**src/rtl/hdr_mode_ctrl.sv**
```systemverilog
// Target-side HDR mode controller: hands the bus between the SDR and HDR-DDR engines
// and detects the HDR Exit / Restart patterns. Optional pending-state timeout: HDR_EXIT_TIMEOUT_EN.
module hdr_mode_ctrl #(
    parameter int TIMEOUT_CYCLES = 1024,
    parameter int TMO_W          = 11
) (
    input  logic       i_sys_clk,
    input  logic       i_sys_rst,
    input  logic       i_scl,
    input  logic       i_sda,
    input  logic       i_enthdr_valid,
    input  logic [2:0] i_enthdr_mode,
    output logic       o_sdr_en,
    output logic       o_ddr_en,
    output logic [1:0] o_mode,
    output logic       o_exit_det,
    output logic       o_restart_det,
    output logic [2:0] o_dbg_state
);

    typedef enum logic [2:0] {
        ST_SDR       = 3'd0,
        ST_HDR_DDR   = 3'd1,
        ST_HDR_IGN   = 3'd2,
        ST_EXIT_PEND = 3'd3,
        ST_EXIT_STOP = 3'd4,
        ST_RST_PEND  = 3'd5
    } state_e;

    if ((2 ** TMO_W) <= TIMEOUT_CYCLES) begin : g_tmo_w_check
        $error("hdr_mode_ctrl: TMO_W too narrow for TIMEOUT_CYCLES");
    end

    state_e     state_q, state_d;
    logic       ret_ign_q, ret_ign_d;
    logic [2:0] fcnt_q, fcnt_d;
    logic       scl_q, sda_q;
    logic       exit_d, restart_d;
    logic       sdr_en_d, ddr_en_d;
    logic [1:0] mode_d;
    state_e     ret_state;

    logic scl_edge, scl_rise, scl_fall, sda_rise, sda_fall;

    assign scl_edge  = i_scl ^ scl_q;
    assign scl_rise  = i_scl & ~scl_q;
    assign scl_fall  = ~i_scl & scl_q;
    assign sda_rise  = i_sda & ~sda_q;
    assign sda_fall  = ~i_sda & sda_q;
    assign ret_state = ret_ign_q ? ST_HDR_IGN : ST_HDR_DDR;

`ifdef HDR_EXIT_TIMEOUT_EN
    logic [TMO_W-1:0] tmo_q, tmo_d;
    logic             pend_q;
    assign pend_q = (state_q == ST_EXIT_PEND) || (state_q == ST_EXIT_STOP) ||
                    (state_q == ST_RST_PEND);
`endif

    always_comb begin
        state_d   = state_q;
        ret_ign_d = ret_ign_q;
        fcnt_d    = fcnt_q;
        exit_d    = 1'b0;
        restart_d = 1'b0;
        case (state_q)
            ST_SDR: begin
                fcnt_d = 3'd0;
                if (i_enthdr_valid) begin
                    ret_ign_d = (i_enthdr_mode != 3'd0);
                    state_d   = (i_enthdr_mode == 3'd0) ? ST_HDR_DDR : ST_HDR_IGN;
                end
            end
            ST_HDR_DDR, ST_HDR_IGN: begin
                // SCL edges win over a same-cycle SDA edge, so that SDA edge is never counted
                if (scl_edge) begin
                    fcnt_d = 3'd0;
                    if (scl_rise && (fcnt_q == 3'd2) && i_sda) begin
                        state_d = ST_RST_PEND;
                    end
                end else if (sda_fall && !i_scl) begin
                    fcnt_d = (fcnt_q >= 3'd4) ? 3'd4 : fcnt_q + 3'd1;
                    if (fcnt_q >= 3'd3) begin
                        state_d = ST_EXIT_PEND;
                    end
                end
            end
            ST_EXIT_PEND: begin
                fcnt_d = 3'd0;
                if (scl_rise) begin
                    state_d = ST_EXIT_STOP;
                end
            end
            ST_EXIT_STOP: begin
                fcnt_d = 3'd0;
                if (scl_fall) begin
                    state_d = ret_state;
                end else if (sda_rise) begin
                    state_d = ST_SDR;
                    exit_d  = 1'b1;
                end
            end
            ST_RST_PEND: begin
                fcnt_d = 3'd0;
                if (scl_fall) begin
                    state_d = ret_state;
                end else if (sda_fall) begin
                    state_d   = ret_state;
                    restart_d = 1'b1;
                end
            end
            default: begin
                state_d = ST_SDR;
                fcnt_d  = 3'd0;
            end
        endcase

`ifdef HDR_EXIT_TIMEOUT_EN
        tmo_d = '0;
        if (pend_q && (state_d == state_q)) begin
            if (tmo_q == TMO_W'(TIMEOUT_CYCLES - 1)) begin
                state_d = ret_state;
                fcnt_d  = 3'd0;
            end else begin
                tmo_d = tmo_q + 1'b1;
            end
        end
`endif

        // Outputs are decoded from the next state so they register alongside it
        sdr_en_d = (state_d == ST_SDR);
        ddr_en_d = (state_d != ST_SDR) && !ret_ign_d && !restart_d;
        if (state_d == ST_SDR) begin
            mode_d = 2'd0;
        end else begin
            mode_d = ret_ign_d ? 2'd2 : 2'd1;
        end
    end

    always_ff @(posedge i_sys_clk or negedge i_sys_rst) begin
        if (!i_sys_rst) begin
            state_q       <= ST_SDR;
            ret_ign_q     <= 1'b0;
            fcnt_q        <= 3'd0;
            scl_q         <= 1'b1;
            sda_q         <= 1'b1;
            o_sdr_en      <= 1'b1;
            o_ddr_en      <= 1'b0;
            o_mode        <= 2'd0;
            o_exit_det    <= 1'b0;
            o_restart_det <= 1'b0;
`ifdef HDR_EXIT_TIMEOUT_EN
            tmo_q         <= '0;
`endif
        end else begin
            state_q       <= state_d;
            ret_ign_q     <= ret_ign_d;
            fcnt_q        <= fcnt_d;
            scl_q         <= i_scl;
            sda_q         <= i_sda;
            o_sdr_en      <= sdr_en_d;
            o_ddr_en      <= ddr_en_d;
            o_mode        <= mode_d;
            o_exit_det    <= exit_d;
            o_restart_det <= restart_d;
`ifdef HDR_EXIT_TIMEOUT_EN
            tmo_q         <= tmo_d;
`endif
        end
    end

    assign o_dbg_state = state_q;

endmodule

```
**config.mk**
```make
export PLATFORM = asap7
export DESIGN_NAME = hdr_mode_ctrl
export DESIGN_NICKNAME = d
export VERILOG_FILES = /design/src/rtl/hdr_mode_ctrl.sv
export SDC_FILE = /design/constraint.sdc
export NUM_CORES = 1
export LEC_CHECK = 0
export CELL_PAD_IN_SITES_DETAIL_PLACEMENT = 0
export CELL_PAD_IN_SITES_GLOBAL_PLACEMENT = 2
export CORE_MARGIN = 1
export CORE_UTILIZATION = 36
export CORNER = BC
export DETAILED_ROUTE_END_ITERATION = 12
export DONT_BUFFER_PORTS = 1
export MAX_ROUTING_LAYER = M5
export PLACE_DENSITY_LB_ADDON = 0.12
export RECOVER_POWER = 25
export SYNTH_ARGS = -nofsm -noshare
export SYNTH_HDL_FRONTEND = slang
export SYNTH_SLANG_ARGS = --single-unit
```
**constraint.sdc**
```tcl
# times in ps, capacitances in fF
create_clock -name i_sys_clk -period 170 [get_ports i_sys_clk]
set_input_delay 17 -clock i_sys_clk [delete_from_list [all_inputs] [get_ports i_sys_clk]]
set_output_delay 17 -clock i_sys_clk [all_outputs]
set_load 0.5 [all_outputs]
```
# Word level (Yosys, flattened, before mapping)
# Index checks and enable logic that the tools add are counted.
[classes]
n_addsub = 1
mul = 0
div = 0
magnitude_cmp = 2
n_eq_ne = 7
shift = 0
n_mux = 27
n_bitwise = 9
n_reduce_logical = 14
[ops]
columns = ["op", "count"]
rows = [
  ["$mux W3", 14],
  ["$pmux W3 S5", 1],
  ["$eq A3 B2 Y1 const B", 3],
  ["$logic_not A3 Y1", 3],
  ["$mux W1", 8],
  ["$mux W2", 4],
  ["$eq A3 B3 Y1 const B", 2],
  ["$reduce_bool A3 Y1", 2],
  ["$logic_and A1 B1 Y1", 5],
  ["$and A1 B1 Y1", 4],
  ["$not A1 Y1", 4],
  ["$add A3 B1 Y3 const B", 1],
  ["$eq A3 B1 Y1 const B", 1],
  ["$ge A3 B2 Y1 const B", 1],
  ["$ge A3 B3 Y1 const B", 1],
  ["$logic_not A1 Y1", 3],
  ["$ne A3 B3 Y1 const B", 1],
  ["$reduce_or A2 Y1", 1],
  ["$xor A1 B1 Y1", 1],
]
[totals]
regBits = 15
latch_bits = 0
ram_bits = 0
rom_bits = 0
inputBits = 8
out_inout_bits = 9
wordCells = 70
memories = 0

# Logic depth before layout (Yosys ltp)
# Gate-level depths: netlist of the first run.
[logic_depth]
word_depth = 10
ltp_mapped = 6
ltp_nobuf = 5

# Least setup slack after synthesis of the first run
# OpenSTA, ideal clock, no wires.
[synth_timing]
path_kind = "register -> register"
from = "reg state_q[0] (netlist: o_dbg_state[0])"
to = "reg o_ddr_en"
setup_ps = 5.9
arrival_time_ps = 184.5
t_required_ps = 164.1
setup_slack_ps = -20.4
path_stages_with_launch = 7
n_path_buf = 1
period_less_slack_ps = 190.4
path_cell_list = "DFFASRHQNx1 -> BUFx6f -> XOR2x1 -> AND2x4 -> OA211x2 -> OR5x1 -> OA211x2"
[synth_between]
elab_chain_cells = 7
word_cells_on_any_way = 25
classes_between = "5 x eq/ne; 13 x mux; 7 x reduce/logical"
[synth_rtl]
columns = ["element", "line_no", "rtl"]
rows = [
  ["start: declaration", "34", "state_e state_q, state_d;"],
  ["start signal: assignment", "155", "state_q <= state_d;"],
  ["$mux W3", "82", "if (fcnt_q >= 3'd3) begin"],
  ["$mux W3", "80", "end else if (sda_fall && !i_scl) begin"],
  ["$mux W3", "75", "if (scl_edge) begin"],
  ["$pmux W3 S5", "65", "case (state_q)"],
  ["$reduce_bool A3 Y1", "131", "ddr_en_d = (state_d != ST_SDR) && !ret_ign_d && !restart_d;"],
  ["$logic_and A1 B1 Y1", "131", ""],
  ["$logic_and A1 B1 Y1 (*)", "131", ""],
  ["named net ddr_en_d", "39", "logic sdr_en_d, ddr_en_d;"],
  ["end signal: assignment", "161", "o_ddr_en <= ddr_en_d;"],
  ["end: declaration", "14", "output logic o_ddr_en,"],
]
# Mark *: on every way through the listed nets, which the timed path passes. The rest lies on a longest branch.
# A chain may end at the register's enable or synchronous reset.

# Final worst setup path of the first run
[layout_timing]
from = "reg state_q[0] (netlist: o_dbg_state[0])"
to = "reg o_mode[0]"
[layout_between]
elab_chain_cells = 6
word_cells_on_any_way = 22
classes_between = "5 x eq/ne; 14 x mux; 3 x reduce/logical"
[layout_rtl]
columns = ["element", "line_no", "rtl"]
rows = [
  ["$mux W3", "82", ""],
  ["$mux W3", "80", ""],
  ["$mux W3", "75", ""],
  ["$pmux W3 S5", "65", ""],
  ["$logic_not A3 Y1", "132", "if (state_d == ST_SDR) begin"],
  ["$mux W2 (*)", "132", ""],
  ["named net mode_d[0]", "40", "logic [1:0] mode_d;"],
  ["end signal: assignment", "162", "o_mode <= mode_d;"],
  ["end: declaration", "15", "output logic [1:0] o_mode,"],
]
# Marks and branches as above.

==> run_results.csv, run 1 <==
group,metric,value,unit
die,fp.coreArea,33.37,um2
synth,syn_inst,92,
timing,maxSlewHeadroom,0.8673,
timing,fin_crit,191.3,ps
route,vias,949,
global_route,grt_first_pass_wirelength,413,um
synth,syn_area,12.80,um2
hold_path,hold_start,"i_sda",
synth,synthTopCellsByArea,"DFFASRHQNx1 44%, INVx1 6.2%, OR3x1 5.5%, AND3x1 4.8%, BUFx6f 4.6%",
route,dr.pass1.iters,2,
die,initial_core_util,0.3836,
outcome,status,"finished, violations left",
die,dieArea,63.41,um2
synth,synth_ff_type,"DFFASRHQNx1",
placement,placed_area,15.57,um2
global_route,m4_usage,0.02596,
finish,antenna_cells,0,
synth,ys_seq_elements,15,
synth,avgSynthCellArea,0.1391,um2
timing,slew_violations,0,
route,via_per_inst,5.243,
global_route,busiest_layer,"M2",
synth,synth_top_area_frac,0.4442,
clock_tree,cts_tree,"done",
global_route,grt_max_degree,13,
finish,drive_gt1_frac,0.3813,
pwr,p_per_area,29590,nW/um2
pwr,p_leak,9.939,nW
clock_tree,numCtsBuffers,3,
global_route,grt_pass1_vias,926,
setup_path,crit_required,203,ps
route,drc,0,
global_route,grt_usage,0.07194,
synth,synth_xor_xnor_area_share,0.02620,
synth,yosys.cell_types.count,26,
synth,synth_comb_area_leader,"simple AND/OR/NAND/NOR gates",
setup_path,crit_path_max_fanout,4,
clock_tree,cts.clk_slew.worst_paths,24,ps
synth,synthAdderAreaFrac,0,
timing,timing.hold.ws,3.134,ps
clock_tree,cts.sinks,15,
setup_path,critical_path_arrival,225,ps
setup_path,start_kind,"flop",
timing,fin_setup_tns,-81.02,ps
route,drt_iter0_drc,13,
global_route,grt_util_m2,0.1181,
setup_path,ff2ff_path_depth,7,
setup_path,end_kind,"flop",
finish,areaGrowthSynthToFinish,36.79,%
timing,fin_crit_sh,1.125,
timing,rsz0062_at_grt,"yes",
route,wire_per_inst,1.409,um
pwr,ir_drop,12.28,mV
global_route,grt_use_m3,0.1071,
clock_tree,clk_latency,34,ps
timing,setup-violations-final,4,
hold_path,worstHoldPathCells,3,
pwr,finalPower,0.5181,mW
synth,synthSimpleGateAreaFrac,0.2984,
timing,hold_viol,0,
route,postRouteAntennaNets,0,
clock_tree,cts_buffer_depth,2,
setup_path,timing.rr.end,"o_mode[0]",
route,routed_wirelength,255,um
finish,nets,148,
placement,post-dp-hpwl,178.7,um
placement,numPortBuffers,0,
timing,timing.fmax,5.229,GHz
hold_path,hold_end,"o_restart_det",
die,die-height,7.963,um
global_route,grt_overflow,0,
outcome,failed_checks,"negative setup slack",
setup_path,r2r_slack,-21,ps
clock_tree,h-tree-depth,1,
finish,final_area,17.51,um2
placement,place_ws,-21.11,ps
hold_path,hold_path_class,"in2reg",
setup_path,worstSetupPathType,"reg2reg",
timing,setup_ws,-21.26,ps
synth,synth_compound_area_frac,0.1139,
synth,yosys_warnings,1,
clock_tree,cts_root_buf,"BUFx2",
timing,worst_pin_slew,42.47,ps
synth,yosysTopAreaCell,"DFFASRHQNx1",
flow_run,cap_violations,0,
die,fp.dieW,7.963,um
die,core.rowCount,21,
synth,ys_seq_area_frac,0.4442,
timing,fin_skew,2.938,ps
setup_path,regToRegStartpoint,"o_dbg_state[0]",
die,top_level_ports,17,
synth,synthArstFlopShare,1.000,
placement,gp_congestion,0.5461,
-- cell usage after synthesis, types with 2 or more instances --
cell type and n:
OA211x2 2, AND3x1 7, NOR2x1 4, DFFASRHQNx1 15
NAND3x1 2, OR2x2 3, OR3x1 8, NAND2x1 2
BUFx6f 4, AND4x1 5, INVx1 18, AO21x1 4
OAI21x1 2, AND2x2 4
-- worst max-delay path by stage --
stage | to | startpoint
2_1_floorplan | o_ddr_en | fcnt_q[2]
3_3_place_gp | o_sdr_en | o_dbg_state[0]
3_5_place_dp | o_sdr_en | scl_q
4_1_cts | o_mode[0] | o_dbg_state[0]
5_1_grt | o_mode[0] | o_dbg_state[0]
6_report | o_mode[0] | o_dbg_state[0]
-- critical path: stages, from the launching register on --
cell and delay (ps):
DFFASRHQNx1 45, BUFx6f 17, XOR2x1 20, AND2x4 17, OA211x2 26, OR5x1 33
BUFx3 16, AND2x2 15
-- cells by family (layout without fill, tap and decap cells) --
kind of cell,count (synthesis),count (layout)
buffers and inverters,23,56
AO/OA/AOI/OAI,12,12
AND/OR/NAND/NOR,39,39
XOR/XNOR,2,2
other,1,15
flip-flops,15,15
-- power breakdown --
| part | leakage (nW) | internal [mW] | switching, mW | total [mW] |
|---|---|---|---|---|
| Sequential | 1.62 | 0.139 | 0.0171 | 0.157 |
| Combinational | 8.12 | 0.162 | 0.121 | 0.283 |
| Clock | 0.196 | 0.0277 | 0.0508 | 0.0786 |
| Total | 9.94 | 0.330 | 0.189 | 0.518 |
-- repair_timing --
action / CTS / global route
pin swaps: 5 / 0
hold buffers: 11 / 0
resized for setup: 1 / 2
gates cloned: 0 / 0
setup buffers: 4 / 2
setup endpoints to repair: 4 / 5
endpoints found under the hold margin: 19 / 0
-- cells in the final DEF (no fill, tap or decap), types with 3 or more instances in the layout --
cell type    count
OR2x2            3
DFFASRHQNx1     15
OR3x1            8
BUFx3           17
TIEHIx1         15
AND4x1           5
NOR2x1           3
BUFx6f           6
AO21x1           4
BUFx2           14
AND2x2           4
INVx1           17
AND3x1           7
-- routing by layer --
metal	part of all wire	wire length, um
M7	0	0
M6	0	0
M5	0.027	7
M4	0.12	31
M3	0.46	118
M2	0.38	97
-- per-stage QoR --
step | cells | utilization
after CTS | 179 | 0.5142
after floorplan | 106 | -
after global routing | 181 | 0.5247
after detailed placement | 160 | 0.4666
after global placement | 160 | 0.4666
final | 181 | 0.5247
-- state kept, by name, summed over array words and instances (netlist names) --
name / flops
o_restart_det: 1
o_mode: 2
ret_ign_q: 1
o_exit_det: 1
scl_q: 1
sda_q: 1
o_dbg_state: 3
o_ddr_en: 1
fcnt_q: 3
o_sdr_en: 1
-- final cells by class --
class | count | area, um2
tie cells | 15 | 0.6561
clock buffers | 3 | 0.2187
fillers | 199 | 15.86
flip-flops and latches | 15 | 5.686
repair buffers | 34 | 3.164
multi-input cells | 53 | 5.672
well taps | 42 | 1.225
inverters | 18 | 0.8019
clock inverters | 1 | 0.08748
Note: power is estimated with default switching activity, not from simulation.
==> run 2: changes to the inputs <==
- PLACE_DENSITY: default -> 0.73
- PLACE_DENSITY_LB_ADDON: 0.12 -> default
==> run_results.csv, run 2 (synthesis gave the netlist of run 1 again) <==
group,metric,value,unit
timing,fin_crit,195.1,ps
finish,nets,147,
setup_path,slowest_delay,47,ps
route,dr.pass1.iters,2,
die,fp.coreArea,33.37,um2
outcome,failed_checks,"negative setup slack",
placement,numPortBuffers,0,
timing,hold_viol,0,
finish,layout_commonest_cell,"BUFx3",
timing,fin_skew,3.351,ps
clock_tree,cts.sinks,15,
placement,placed_area,15.80,um2
timing,maxSlewHeadroom,0.8709,
placement,post-dp-hpwl,182.1,um
outcome,status,"finished, violations left",
placement,gp_congestion,0.5096,
setup_path,crit_path_max_fanout,4,
setup_path,timing.rr.end,"o_ddr_en",
pwr,p_per_area,28050,nW/um2
route,postRouteAntennaNets,0,
finish,final_util,0.5094,
route,drt_iter0_drc,8,
timing,fin_setup_tns,-69.78,ps
setup_path,r2r_slack,-25,ps
pwr,finalPower,0.4769,mW
clock_tree,cts_root_buf,"BUFx2",
setup_path,critical_path_arrival,228,ps
die,top_level_ports,17,
timing,worst_pin_slew,41.30,ps
clock_tree,numCtsBuffers,3,
setup_path,critical_path.cell_chain,"BUFx3, XOR2x1, AND2x4, AO221x2, OR5x1, OA211x2",
die,fp.dieW,7.963,um
timing,slew_violations,0,
finish,final_area,17.00,um2
setup_path,startpoint,"o_dbg_state[0]",
hold_path,worstHoldPathCells,2,
die,initial_core_util,0.3836,
route,drc,0,
setup_path,slowest_stage,"DFFASRHQNx1",
clock_tree,cts_tree,"done",
timing,timing.fmax,5.127,GHz
hold_path,hold_start,"i_sda",
setup_path,end_kind,"flop",
finish,drive_gt1_frac,0.3623,
finish,antenna_cells,0,
flow_run,cap_violations,0,
finish,multi_input_area,5.613,um2
pwr,p_leak,9.162,nW
finish,nFillCells,188,
global_route,grt_first_pass_wirelength,413,um
pwr,ir_drop,8.506,mV
clock_tree,cts_buffer_depth,2,
clock_tree,clk_latency,34,ps
clock_tree,cts.clk_slew.worst_paths,25,ps
hold_path,hold_path_class,"in2reg",
route,routed_wirelength,244,um
finish,mostFrequentLayoutCells,"22 x BUFx3, 18 x INVx1, 15 x DFFASRHQNx1, 15 x TIEHIx1, 14 x BUFx2",
clock_tree,cts_resized,0,
setup_path,crit_required,203,ps
die,die-height,7.963,um
route,via_per_inst,5.250,
die,dieArea,63.41,um2
route,vias,945,
setup_path,start_kind,"flop",
timing,fin_crit_sh,1.147,
route,wire_per_inst,1.356,um
setup_path,ff2ff_path_depth,6,
placement,place_ws,-24.25,ps
global_route,grt_pass1_vias,950,
timing,rsz0062_at_grt,"yes",
setup_path,worstSetupPathType,"reg2reg",
setup_path,regToRegStartpoint,"o_dbg_state[0]",
timing,setup-violations-final,4,
timing,setup_ws,-25.06,ps
finish,areaGrowthSynthToFinish,32.80,%
global_route,grt_usage,0.07001,
die,core.rowCount,21,
clock_tree,h-tree-depth,1,
global_route,grt_overflow,0,
global_route,grt_max_degree,13,
finish,seqCellArea,5.686,um2
hold_path,hold_end,"o_dbg_state[2]",
[run 2: per-layer routing]
layer	up-vias	wire, um	track usage	share of wire
M6	0	0	-	0
M5	0	3	0.01133	0.012
M2	513	94	0.1134	0.39
M3	46	120	0.1098	0.49
M7	-	0	-	0
M1	379	-	-	-
M4	7	25	0.02732	0.10
[run 2: what timing repair did]
item | in CTS | in global routing
cloned | 0 | 0
pin swaps | 2 | 3
endpoints found under the setup margin | 4 | 4
hold buffers | 11 | 0
setup buffers | 0 | 1
endpoints found under the hold margin | 19 | 0
[run 2: per-stage QoR]
stage                     instances  hold slack [ps]
after floorplan                 106           -8.792
after global placement          164           -4.932
after detailed placement        164           -4.811
after CTS                       179            2.533
after global routing            180            2.314
final                           180            2.242
[run 2: power by group]
part | switching [mW] | total [mW] | leakage [nW] | internal, mW
Clock | 0.0517 | 0.0795 | 0.196 | 0.0277
Combinational | 0.111 | 0.244 | 7.34 | 0.133
Sequential | 0.0143 | 0.154 | 1.62 | 0.139
[run 2: area by class of cell]
type | count | area share
well taps | 42 | 0.07204
tie cells | 15 | 0.03859
clock inverters | 1 | 0.005146
clock buffers | 3 | 0.01286
multi-input cells | 53 | 0.3302
inverters | 18 | 0.04631
flip-flops and latches | 15 | 0.3345
repair buffers | 33 | 0.1604
[run 2: worst max-delay path by stage]
stage                          end  slack (ps)
after floorplan           o_ddr_en         -17
after global placement    o_ddr_en         -23
after detailed placement  o_ddr_en         -24
after CTS                 o_ddr_en         -26
after global routing      o_ddr_en         -29
final                     o_ddr_en         -25
[run 2: worst max-delay path, delay by kind of cell (launching register included)]
family,cells,cell delay (ps)
simple gates,2,54
xor+xnor,1,19
compound gates,2,55
flops,1,47
buf+inv,1,18
==> run 3: changes to the inputs <==
--- a/config.mk
+++ b/config.mk
@@ -6,13 +6,13 @@
 export NUM_CORES = 1
 export LEC_CHECK = 0
-export CELL_PAD_IN_SITES_DETAIL_PLACEMENT = 0
-export CELL_PAD_IN_SITES_GLOBAL_PLACEMENT = 2
+export CELL_PAD_IN_SITES_DETAIL_PLACEMENT = 1
+export CELL_PAD_IN_SITES_GLOBAL_PLACEMENT = 1
 export CORE_MARGIN = 1
-export CORE_UTILIZATION = 36
+export CORE_UTILIZATION = 43
 export CORNER = BC
 export DETAILED_ROUTE_END_ITERATION = 12
 export DONT_BUFFER_PORTS = 1
 export MAX_ROUTING_LAYER = M5
-export PLACE_DENSITY = 0.73
+export PLACE_DENSITY = 0.72
 export RECOVER_POWER = 25
 export SYNTH_ARGS = -nofsm -noshare
--- a/constraint.sdc
+++ b/constraint.sdc
@@ -3,3 +3,3 @@
 set_input_delay 17 -clock i_sys_clk [delete_from_list [all_inputs] [get_ports i_sys_clk]]
 set_output_delay 17 -clock i_sys_clk [all_outputs]
-set_load 0.5 [all_outputs]
+set_load 5 [all_outputs]
==> run_results.csv, run 3 (synthesis gave the netlist of run 1 again) <==
group,metric,value,unit
placement,post-dp-hpwl,207.6,um
pwr,ir_drop,12.04,mV
clock_tree,cts_tree,"done",
finish,layout_commonest_cell,"BUFx3",
timing,setup-violations-final,4,
pwr,p_sw,0.2184,mW
setup_path,critical_path.cell_chain,"BUFx3, AND4x1, NAND3x1, OA211x2, OR5x1, OA211x2",
finish,mostFrequentLayoutCells,"19 x BUFx3, 17 x INVx1, 15 x DFFASRHQNx1, 15 x TIEHIx1, 13 x BUFx2",
pwr,finalPower,0.5590,mW
placement,dp_cells,155,
route,drc,0,
die,initial_core_util,0.4621,
global_route,grt_pass1_vias,1004,
hold_path,hold_path_class,"in2reg",
clock_tree,numCtsBuffers,3,
pwr,p_leak,9.467,nW
finish,stdcell_count,175,
pwr,seqPwrFrac,0.281,
route,drt_iter0_drc,15,
finish,nets,146,
setup_path,crit_required,201,ps
die,core.rowCount,19,
timing,worst_pin_slew,42.39,ps
timing,timing.hold.ws,2.259,ps
die,dieArea,55.59,um2
route,routed_wirelength,314,um
setup_path,slowest_stage,"DFFASRHQNx1",
timing,rsz0062_at_grt,"yes",
clock_tree,cts_resized,0,
global_route,grt_overflow,0,
placement,place_ws,-24.30,ps
setup_path,start_kind,"flop",
timing,hold_viol,0,
timing,timing.fmax,5.010,GHz
outcome,status,"finished, violations left",
pwr,switching_share,0.3907,
timing,fin_crit,199.6,ps
die,top_level_ports,17,
placement,placed_area,15.44,um2
pwr,clock_power_share,0.196,
clock_tree,cts_root_buf,"BUFx2",
die,die-height,7.456,um
pwr,internal_power,0.3406,mW
finish,final_area,17.15,um2
clock_tree,cts.clk_slew.worst_paths,20,ps
flow_run,cap_violations,0,
setup_path,slowest_delay,50,ps
global_route,grt_usage,0.09293,
route,vias,1026,
setup_path,end_kind,"flop",
setup_path,crit_path_max_fanout,4,
timing,fin_setup_tns,-88.87,ps
finish,drive_gt1_frac,0.3650,
pwr,p_per_area,32600,nW/um2
die,fp.dieW,7.456,um
timing,maxSlewHeadroom,0.8675,
setup_path,critical_path_arrival,230,ps
timing,fin_crit_sh,1.174,
outcome,failed_checks,"negative setup slack",
route,postRouteAntennaNets,0,
route,dr.pass1.iters,2,
placement,numPortBuffers,0,
pwr,comb_power_share,0.522,
clock_tree,h-tree-depth,1,
timing,slew_violations,0,
die,fp.coreArea,27.70,um2
finish,final_util,0.6189,
global_route,grt_first_pass_wirelength,506,um
placement,gp_congestion,0.5187,
timing,fin_skew,4.042,ps
timing,setup_ws,-29.62,ps
clock_tree,cts_buffer_depth,2,
clock_tree,clk_latency,34,ps
global_route,grt_max_degree,10,
setup_path,path_common_cell,"OA211x2",
setup_path,worstSetupPathType,"reg2reg",
finish,areaGrowthSynthToFinish,33.94,%
clock_tree,cts.sinks,15,
finish,antenna_cells,0,
route,wire_per_inst,1.794,um
route,via_per_inst,5.863,
[run 3: layer usage]
layer  part of all wire  routed length [um]  vias to the layer above  global-route usage
M1                    -                   -                      378                   -
M2                 0.38                 119                      558              0.1550
M3                 0.49                 155                       80              0.1470
M4                0.096                  30                       10             0.02319
M5                0.022                   7                        0             0.02217
M6                    0                   0                        0                   -
M7                    0                   0                        -                   -
[run 3: final timing paths]
check                           startpoint         end  slack [ps]  cells past startpoint
worst max-delay path                 scl_q    o_ddr_en         -30                      6
worst min-delay path                 i_sda  o_exit_det           2                      3
worst max register to register       scl_q    o_ddr_en         -30                      6
worst min register to register   fcnt_q[2]   fcnt_q[2]          59                      2
max in group asynchronous        i_sys_rst   o_mode[1]         127                      4
min in group asynchronous        i_sys_rst       sda_q           5                      3
[run 3: power by group through the flow]
stage	logic (mW)	registers, mW	clock network [mW]
2_1_floorplan	0.234	0.157	0
5_1_grt	0.301	0.158	0.115
6_report	0.292	0.157	0.110
3_3_place_gp	0.268	0.160	0
3_5_place_dp	0.269	0.160	0
4_1_cts	0.285	0.157	0.109
[run 3: area by class of cell]
class / instances / area [um2]
clock buffers: 4 / 0.4520
fillers: 223 / 10.56
inverters: 18 / 0.8019
multi-input cells: 53 / 5.613
flip-flops and latches: 15 / 5.686
well taps: 38 / 1.108
tie cells: 15 / 0.6561
repair buffers: 32 / 2.829
[run 3: what timing repair did]
| action | 4_1_cts | 5_1_grt |
|---|---|---|
| setup endpoints to repair | 4 | 4 |
| endpoints found under the hold margin | 18 | 0 |
| setup buffers | 2 | 4 |
| hold buffers | 10 | 0 |
| pin swaps | 2 | 1 |
[run 3: worst max-delay path: cells and delay by family, from the launching register on]
kind                   cells  cell delay [ps]
AO/OA/AOI/OAI              2               57
flip-flops                 1               50
buffers and inverters      1               17
AND/OR/NAND/NOR            3               74
